<file path="config.mk">
export PLATFORM = asap7
export DESIGN_NAME = dot_accum
export DESIGN_NICKNAME = d
export VERILOG_FILES = /design/src/rtl/dot_accum.sv
export SDC_FILE = /design/constraint.sdc
export NUM_CORES = 1
export LEC_CHECK = 0
export ABC_AREA = 1
export ABC_CLOCK_PERIOD_IN_PS = 250
export BUFFER_PORTS_ARGS = -buffer_cell BUFx2_ASAP7_75t_R
export CAP_MARGIN = 20
export CORE_ASPECT_RATIO = 1.75
export CORE_MARGIN = 2.5
export CORE_UTILIZATION = 40
export CORNER = BC
export DETAILED_ROUTE_END_ITERATION = 10
export GPL_TIMING_DRIVEN = 0
export PLACE_DENSITY_LB_ADDON = 0.12
export SLEW_MARGIN = 15
export SYNTH_ARGS = -nofsm -noshare
export SYNTH_HDL_FRONTEND = slang
export SYNTH_SLANG_ARGS = --single-unit
</file>
<file path="constraint.sdc">
# times in ps, capacitances in fF
create_clock -name clk_i -period 250 [get_ports clk_i]
set_input_delay 25 -clock clk_i [delete_from_list [all_inputs] [get_ports clk_i]]
set_output_delay 25 -clock clk_i [all_outputs]
set_load 5 [all_outputs]
</file>
<file path="src/rtl/dot_accum.sv">
// Accumulates COUNT partial sums from a fixed-latency multiply-add stage into one dot product.
// Optional feature macro SAT_ACCUM_EN: saturating accumulation with a per-result sat flag.
module dot_accum #(
  parameter int WIDTH = 32,
  parameter int ACC_W = 40,
  parameter int COUNT = 8,
  parameter int LAT   = 2
) (
  input  logic             clk_i,
  input  logic             rst_i,
  input  logic             op_valid_i,
  input  logic [WIDTH-1:0] psum_i,
  output logic [ACC_W-1:0] res_data_o,
  output logic             res_valid_o,
  input  logic             res_ready_i,
  output logic             ovr_o,
`ifdef SAT_ACCUM_EN
  output logic             sat_o,
`endif
  output logic [15:0]      term_cnt_o
);

  localparam logic [15:0] LAST_TERM = 16'(COUNT - 1);

  // Valid tracks the operands through the multiply-add pipe, one flop per stage.
  logic vld_dly_q [LAT];

  genvar gi;
  generate
    for (gi = 0; gi < LAT; gi++) begin : g_dly
      if (gi == 0) begin : g_head
        always_ff @(posedge clk_i or posedge rst_i) begin
          if (rst_i) vld_dly_q[gi] <= 1'b0;
          else       vld_dly_q[gi] <= op_valid_i;
        end
      end else begin : g_tap
        always_ff @(posedge clk_i or posedge rst_i) begin
          if (rst_i) vld_dly_q[gi] <= 1'b0;
          else       vld_dly_q[gi] <= vld_dly_q[gi-1];
        end
      end
    end
  endgenerate

  logic             pv;
  logic [ACC_W-1:0] acc_q, acc_d;
  logic [15:0]      term_cnt_q, term_cnt_d;
  logic [ACC_W-1:0] res_data_q, res_data_d;
  logic             res_valid_q, res_valid_d;
  logic             ovr_q, ovr_d;
  logic [ACC_W-1:0] psum_ext;
  logic [ACC_W-1:0] nxt;
  logic             last_term;
  logic             complete;
  logic             clamp;
`ifdef SAT_ACCUM_EN
  logic [ACC_W:0]   sum_w;
  logic             sat_run_q, sat_run_d;
  logic             sat_q, sat_d;
`endif

  assign pv = vld_dly_q[LAT-1];

  always_comb begin
    psum_ext = '0;
    psum_ext[WIDTH-1:0] = psum_i;
`ifdef SAT_ACCUM_EN
    sum_w = {1'b0, acc_q} + {1'b0, psum_ext};
    // Once a vector has clamped it stays pinned at full scale until it completes.
    clamp = sat_run_q | sum_w[ACC_W];
    nxt   = clamp ? '1 : sum_w[ACC_W-1:0];
`else
    clamp = 1'b0;
    nxt   = acc_q + psum_ext;
`endif
    last_term = (term_cnt_q == LAST_TERM);
    complete  = pv && last_term;

    acc_d       = acc_q;
    term_cnt_d  = term_cnt_q;
    res_data_d  = res_data_q;
    res_valid_d = res_valid_q;
    ovr_d       = ovr_q;
`ifdef SAT_ACCUM_EN
    sat_run_d   = sat_run_q;
    sat_d       = sat_q;
`endif

    if (pv) begin
      if (last_term) begin
        acc_d      = '0;
        term_cnt_d = '0;
`ifdef SAT_ACCUM_EN
        sat_run_d  = 1'b0;
`endif
      end else begin
        acc_d      = nxt;
        term_cnt_d = term_cnt_q + 16'd1;
`ifdef SAT_ACCUM_EN
        sat_run_d  = clamp;
`endif
      end
    end

    // A finished vector that finds the output slot occupied is dropped, not stalled.
    if (complete) begin
      if (!res_valid_q || res_ready_i) begin
        res_data_d  = nxt;
        res_valid_d = 1'b1;
`ifdef SAT_ACCUM_EN
        sat_d       = clamp;
`endif
      end else begin
        ovr_d = 1'b1;
      end
    end else if (res_valid_q && res_ready_i) begin
      res_valid_d = 1'b0;
    end
  end

  always_ff @(posedge clk_i or posedge rst_i) begin
    if (rst_i) begin
      acc_q       <= '0;
      term_cnt_q  <= '0;
      res_data_q  <= '0;
      res_valid_q <= 1'b0;
      ovr_q       <= 1'b0;
`ifdef SAT_ACCUM_EN
      sat_run_q   <= 1'b0;
      sat_q       <= 1'b0;
`endif
    end else begin
      acc_q       <= acc_d;
      term_cnt_q  <= term_cnt_d;
      res_data_q  <= res_data_d;
      res_valid_q <= res_valid_d;
      ovr_q       <= ovr_d;
`ifdef SAT_ACCUM_EN
      sat_run_q   <= sat_run_d;
      sat_q       <= sat_d;
`endif
    end
  end

  assign res_data_o  = res_data_q;
  assign res_valid_o = res_valid_q;
  assign ovr_o       = ovr_q;
  assign term_cnt_o  = term_cnt_q;
`ifdef SAT_ACCUM_EN
  assign sat_o       = sat_q;
`endif

endmodule

</file>
### Yosys cells after proc, flatten, opt, wreduce, memory -nomap -nowiden

Cells that the tools add are included.

* register bits after elaboration: 100
* word-level logic and storage cells: 25
* output and inout bits: 58

* add/subtract/negate cells: 2
* equal/unequal tests: 2
* bitwise gates (word level): 1
* reductions and logical operators: 8
* multiplexer cells: 5

Operators by type and width (number)
* 40-bit by 32-bit adder with 40-bit output: 1
* 40-bit two-way mux: 1
* 16-bit by 1-bit adder with 16-bit output (second input constant): 1
* 16-bit by 3-bit == test with 1-bit output (second input constant): 1
* 16-bit two-way mux: 1
* 2-bit AND reduction: 3
* 1-bit two-way mux: 3
* 1-bit logical AND: 2
* 2-bit by 1-bit inequality test with 1-bit output (second input constant): 1
* 2-bit nonzero test: 1
* 1-bit zero test: 1
* 1-bit logical OR: 1
* 1-bit NOT: 1

### Longest topological paths before layout

* depth after elaboration: 4
* mapped depth: 13
* depth with buffers taken out: 13

### Least setup slack after synthesis

OpenSTA, ideal clock, no wires.

* kind: reg-to-reg
* from: reg acc_q[0]
* to: reg acc_q[28]
* buffers on the path: 0
* setup slack: -1.8 ps
* setup time: 15.4 ps
* arrival: 236.3 ps
* stages on the path, launching flop included: 13
* cell sequence: DFFASRHQNx1 > INVx1 > NAND2x1 > INVx1 > FAx1 > NOR2x1 > OAI21x1 > NOR2x1 > OAI21x1 > OAI21x1 > AOI21x1 > XNOR2x2 > OAI21x1

* cells in the longest elaborated chain, start to end: 2

RTL lines
* from (decl): line 46 `logic [ACC_W-1:0] acc_q, acc_d;`
* from (signal assigned): line 123 `acc_q <= '0;`
* from (signal assigned): line 133 `acc_q <= acc_d;`
* 40-bit by 32-bit adder with 40-bit output: line 74 `nxt = acc_q + psum_ext;`
* 40-bit two-way mux: line 90 `if (last_term) begin`

No other way between the ends.
A chain may end at the register's enable or synchronous reset.

### Final worst setup path

* from: reg acc_q[0]
* to: reg acc_q[32]

The elaborated chain is that of the path after synthesis.

==> reports/results.ini <==
[clock_network]
cts_root_buf = BUFx8
cts.reportedPaths.clkPinSlew_ps = 15
numCtsBuffers = 9
clk_latency_ps = 45
cts_buffer_depth = 2
htreeDepth = 3
cts_tree = done
clock_sinks = 100

[synth]
synth.distinct_cells = 37
synth_compound_area_frac = 0.215
synth_area_leaders = DFFASRHQNx1 (34%), XOR2x2 (9.8%), OAI21x1 (8.6%)
ys_seq_elements = 100
ys.flop_type = DFFASRHQNx1
synth_fa_ha_area_frac = 0.00181
synth_top_area_frac = 0.335
synth_largest_area_cell = DFFASRHQNx1
synth_comb_area_leader = simple AND/OR/NAND/NOR gates
synth_area_per_cell_um2 = 0.129
synth_xor_area_frac = 0.118
ys.warnings.count = 1
netlist_area_um2 = 113
synthCells = 879
yosys.area_share.simple = 0.247
ys_seq_area_frac = 0.335
async_reset_ff_frac = 1.00

[routing]
routedWlPerCell_um = 2.12
viasPerCell = 6.05
drt_wl_total_mm = 2.70
drtAntennaViolNets = 0
vias = 7715
drt-initial-drc-count = 80
dr.pass1.iters = 4
drc = 0

[die]
dieArea_um2 = 482
core_area_um2 = 276
ios = 94
rows = 81
start_util = 0.409
die_y_um = 27.2
die_w_um = 17.7

[power_and_ir_drop]
p_per_area_nw_per_um2 = 35500
comb_power_share = 0.662
pwr-share-clk = 0.104
internal_power_w = 0.00249
ir_drop_uv = 8130
seqPwrFrac = 0.234
fin_total_pwr_w = 0.00477
p_sw_w = 0.00228
power.leakage_nw = 71.2
sw_frac_of_total = 0.477

[setup_path]
arrival_ps = 279
crit_top_cell = OAI21x1
crit_buf_inv = 3
r2r_cells = 13
end_kind = flip-flop
crit_required_ps = 280
critical_path.top_delay_family = compound AO/OA/AOI/OAI gates
cpMaxStageDelayCell = DFFASRHQNx1
crit_chain = INVx1, NAND2x1, INVx1, FAx1, NOR2x1, OAI21x1, NOR2x1, INVx2, AOI21x1, OAI21x1, OAI21x1, XOR2x2, OAI21x1
cp_num_cells = 13
critPathLaunchType = flip-flop
worst-path-max-fanout = 2
worstSetupPathType = reg2reg
crit_path_max_incr_delay_ps = 43

[global_routing]
grt_overflow = 0
grt_pass1_vias = 7309
grt_max_degree = 43
grt_pass1_wl_mm = 4.05
grtUsageTotal = 0.0686

[timing]
fmax_mhz = 4020
layout_min_cycle_time_ps = 249
rsz0062_at_grt = yes
period_share = 0.995
slew_violations = 0
setup_viol = 0
slew_headroom = 0.646
tightestPinTransition_ps = 113
hold_viol_final = 0
worst_clock_skew_ps = 2.92

[placed_design]
hpwl_mm = 2.29
routabilityCongestion = 0.562
portBuffers = 93

[finish]
fin_util = 0.487
drive_above_1_share = 0.287
layout-area-overhead-vs-synth_pct = 19.0
nNetsFinal = 1145
num_antenna_cells = 0

[status]
status = finished, final reports clean

[worst_hold_path]
holdPathStages = 3
hold_path_class = in2reg

[run]
maxCapViolations = 0

[state kept, by name (all words and copies together), names as in the netlist]
name         count
acc_q           40
pv               1
res_data_o      40
res_valid_o      1
term_cnt_o      16
ovr_o            1
vld_dly_q        1
[timing repair]
action	CTS	global route
endpoints found under the hold margin	30	1
hold buffers	4	1
gates cloned	0	0
setup endpoints to repair	34	40
resized for setup	0	3
pin swaps	10	14
setup buffers	11	8
[cells in the mapped netlist, types with 2 or more instances]
| cell | number |
|---|---|
| INVx1 | 159 |
| NAND2x1 | 110 |
| XNOR2x1 | 2 |
| XOR2x1 | 2 |
| OA211x2 | 2 |
| AND2x2 | 25 |
| NOR2x2 | 15 |
| AO21x1 | 36 |
| AO22x1 | 21 |
| AND3x1 | 11 |
| XNOR2x2 | 10 |
| XOR2x2 | 69 |
| AND2x4 | 2 |
| OR2x2 | 3 |
| OR3x1 | 2 |
| NAND3x1 | 6 |
| AND5x1 | 3 |
| OAI22x1 | 3 |
| BUFx2 | 11 |
| BUFx3 | 2 |
| NOR3x1 | 4 |
| INVx2 | 15 |
| DFFASRHQNx1 | 100 |
| NAND2x2 | 14 |
| AOI21x1 | 62 |
| NOR2x1 | 84 |
| AND4x1 | 7 |
| OA21x2 | 8 |
| OAI21x1 | 83 |
[power groups by stage]
stage	Sequential (W)	Combinational [W]	Clock (W)
6_report	0.00112	0.00316	0.000495
5_1_grt	0.00113	0.00331	0.000521
4_1_cts	0.00112	0.00316	0.000504
3_5_place_dp	0.00114	0.00311	0
3_3_place_gp	0.00114	0.00310	0
2_1_floorplan	0.00112	0.00264	0
[per-layer routing]
metal,vias up,wire length (um),track usage
M4,61,204,0.0288
M7,-,0,0
M2,4337,843,0.113
M6,0,0,0
M1,3088,-,-
M5,0,100,0.0253
M3,229,1550,0.164
[kinds of logic (layout without fill, tap and decap cells)]
group,Yosys count,count (layout)
other,1,100
adder cells (fa/ha/maj),1,1
flip-flops,100,100
buffers and inverters,191,326
AO/OA/AOI/OAI,215,215
AND/OR/NAND/NOR,288,288
XOR/XNOR,83,83
[final timing paths]
path	from	to	slack (ps)
max	acc_q[0]	acc_q[32]	1
min	psum_i[1]	acc_q[1]	11
max reg2reg	acc_q[0]	acc_q[32]	1
min reg2reg	vld_dly_q[1]	pv	31
max in group asynchronous	rst_i	res_data_o[24]	132
min in group asynchronous	rst_i	res_data_o[38]	15
[stage by stage]
stage          TNS, ps  setup WS, ps  hold slack [ps]  instance area, um2  instances
2_1_floorplan        0          1.65             15.0                 117        978
4_1_cts          -8.74         -2.87             1.20                 134       1266
3_3_place_gp     -3688         -44.5             26.1                 129       1233
3_5_place_dp      -338         -29.5             26.2                 130       1235
5_1_grt          -78.2         -9.79             7.11                 134       1275
6_report             0          1.34             10.7                 134       1275
[worst reg2reg max path, stage delays in order, from the launching register on]
cell         delay, ps
DFFASRHQNx1         43
INVx1               10
NAND2x1             13
INVx1               11
FAx1                24
NOR2x1              14
OAI21x1             16
NOR2x1              17
INVx2               10
AOI21x1             12
OAI21x1             18
OAI21x1             12
XOR2x2              24
OAI21x1              9
[area by class of cell]
class	count	area [um2]
fillers	1606	142
multi-input cells	587	65.8
flip-flops and latches	100	37.9
repair buffers	119	9.56
inverters	176	8.08
well taps	162	4.72
tie cells	100	4.37
clock buffers	13	2.45
plain buffers	15	1.24
clock inverters	3	0.292
[cells in the final DEF (no fill, tap or decap), types with 19 or more instances in the layout]
master | netlist | routed
XOR2x2 | 69 | 69
NOR2x1 | 84 | 84
BUFx2 | 11 | 109
AOI21x1 | 62 | 62
AO22x1 | 21 | 20
INVx1 | 159 | 157
AO21x1 | 36 | 36
BUFx3 | 2 | 19
DFFASRHQNx1 | 100 | 100
NAND2x1 | 110 | 110
AND2x2 | 25 | 25
OAI21x1 | 83 | 83
TIEHIx1 | 1 | 100
Power figures use the tool's default switching activity.
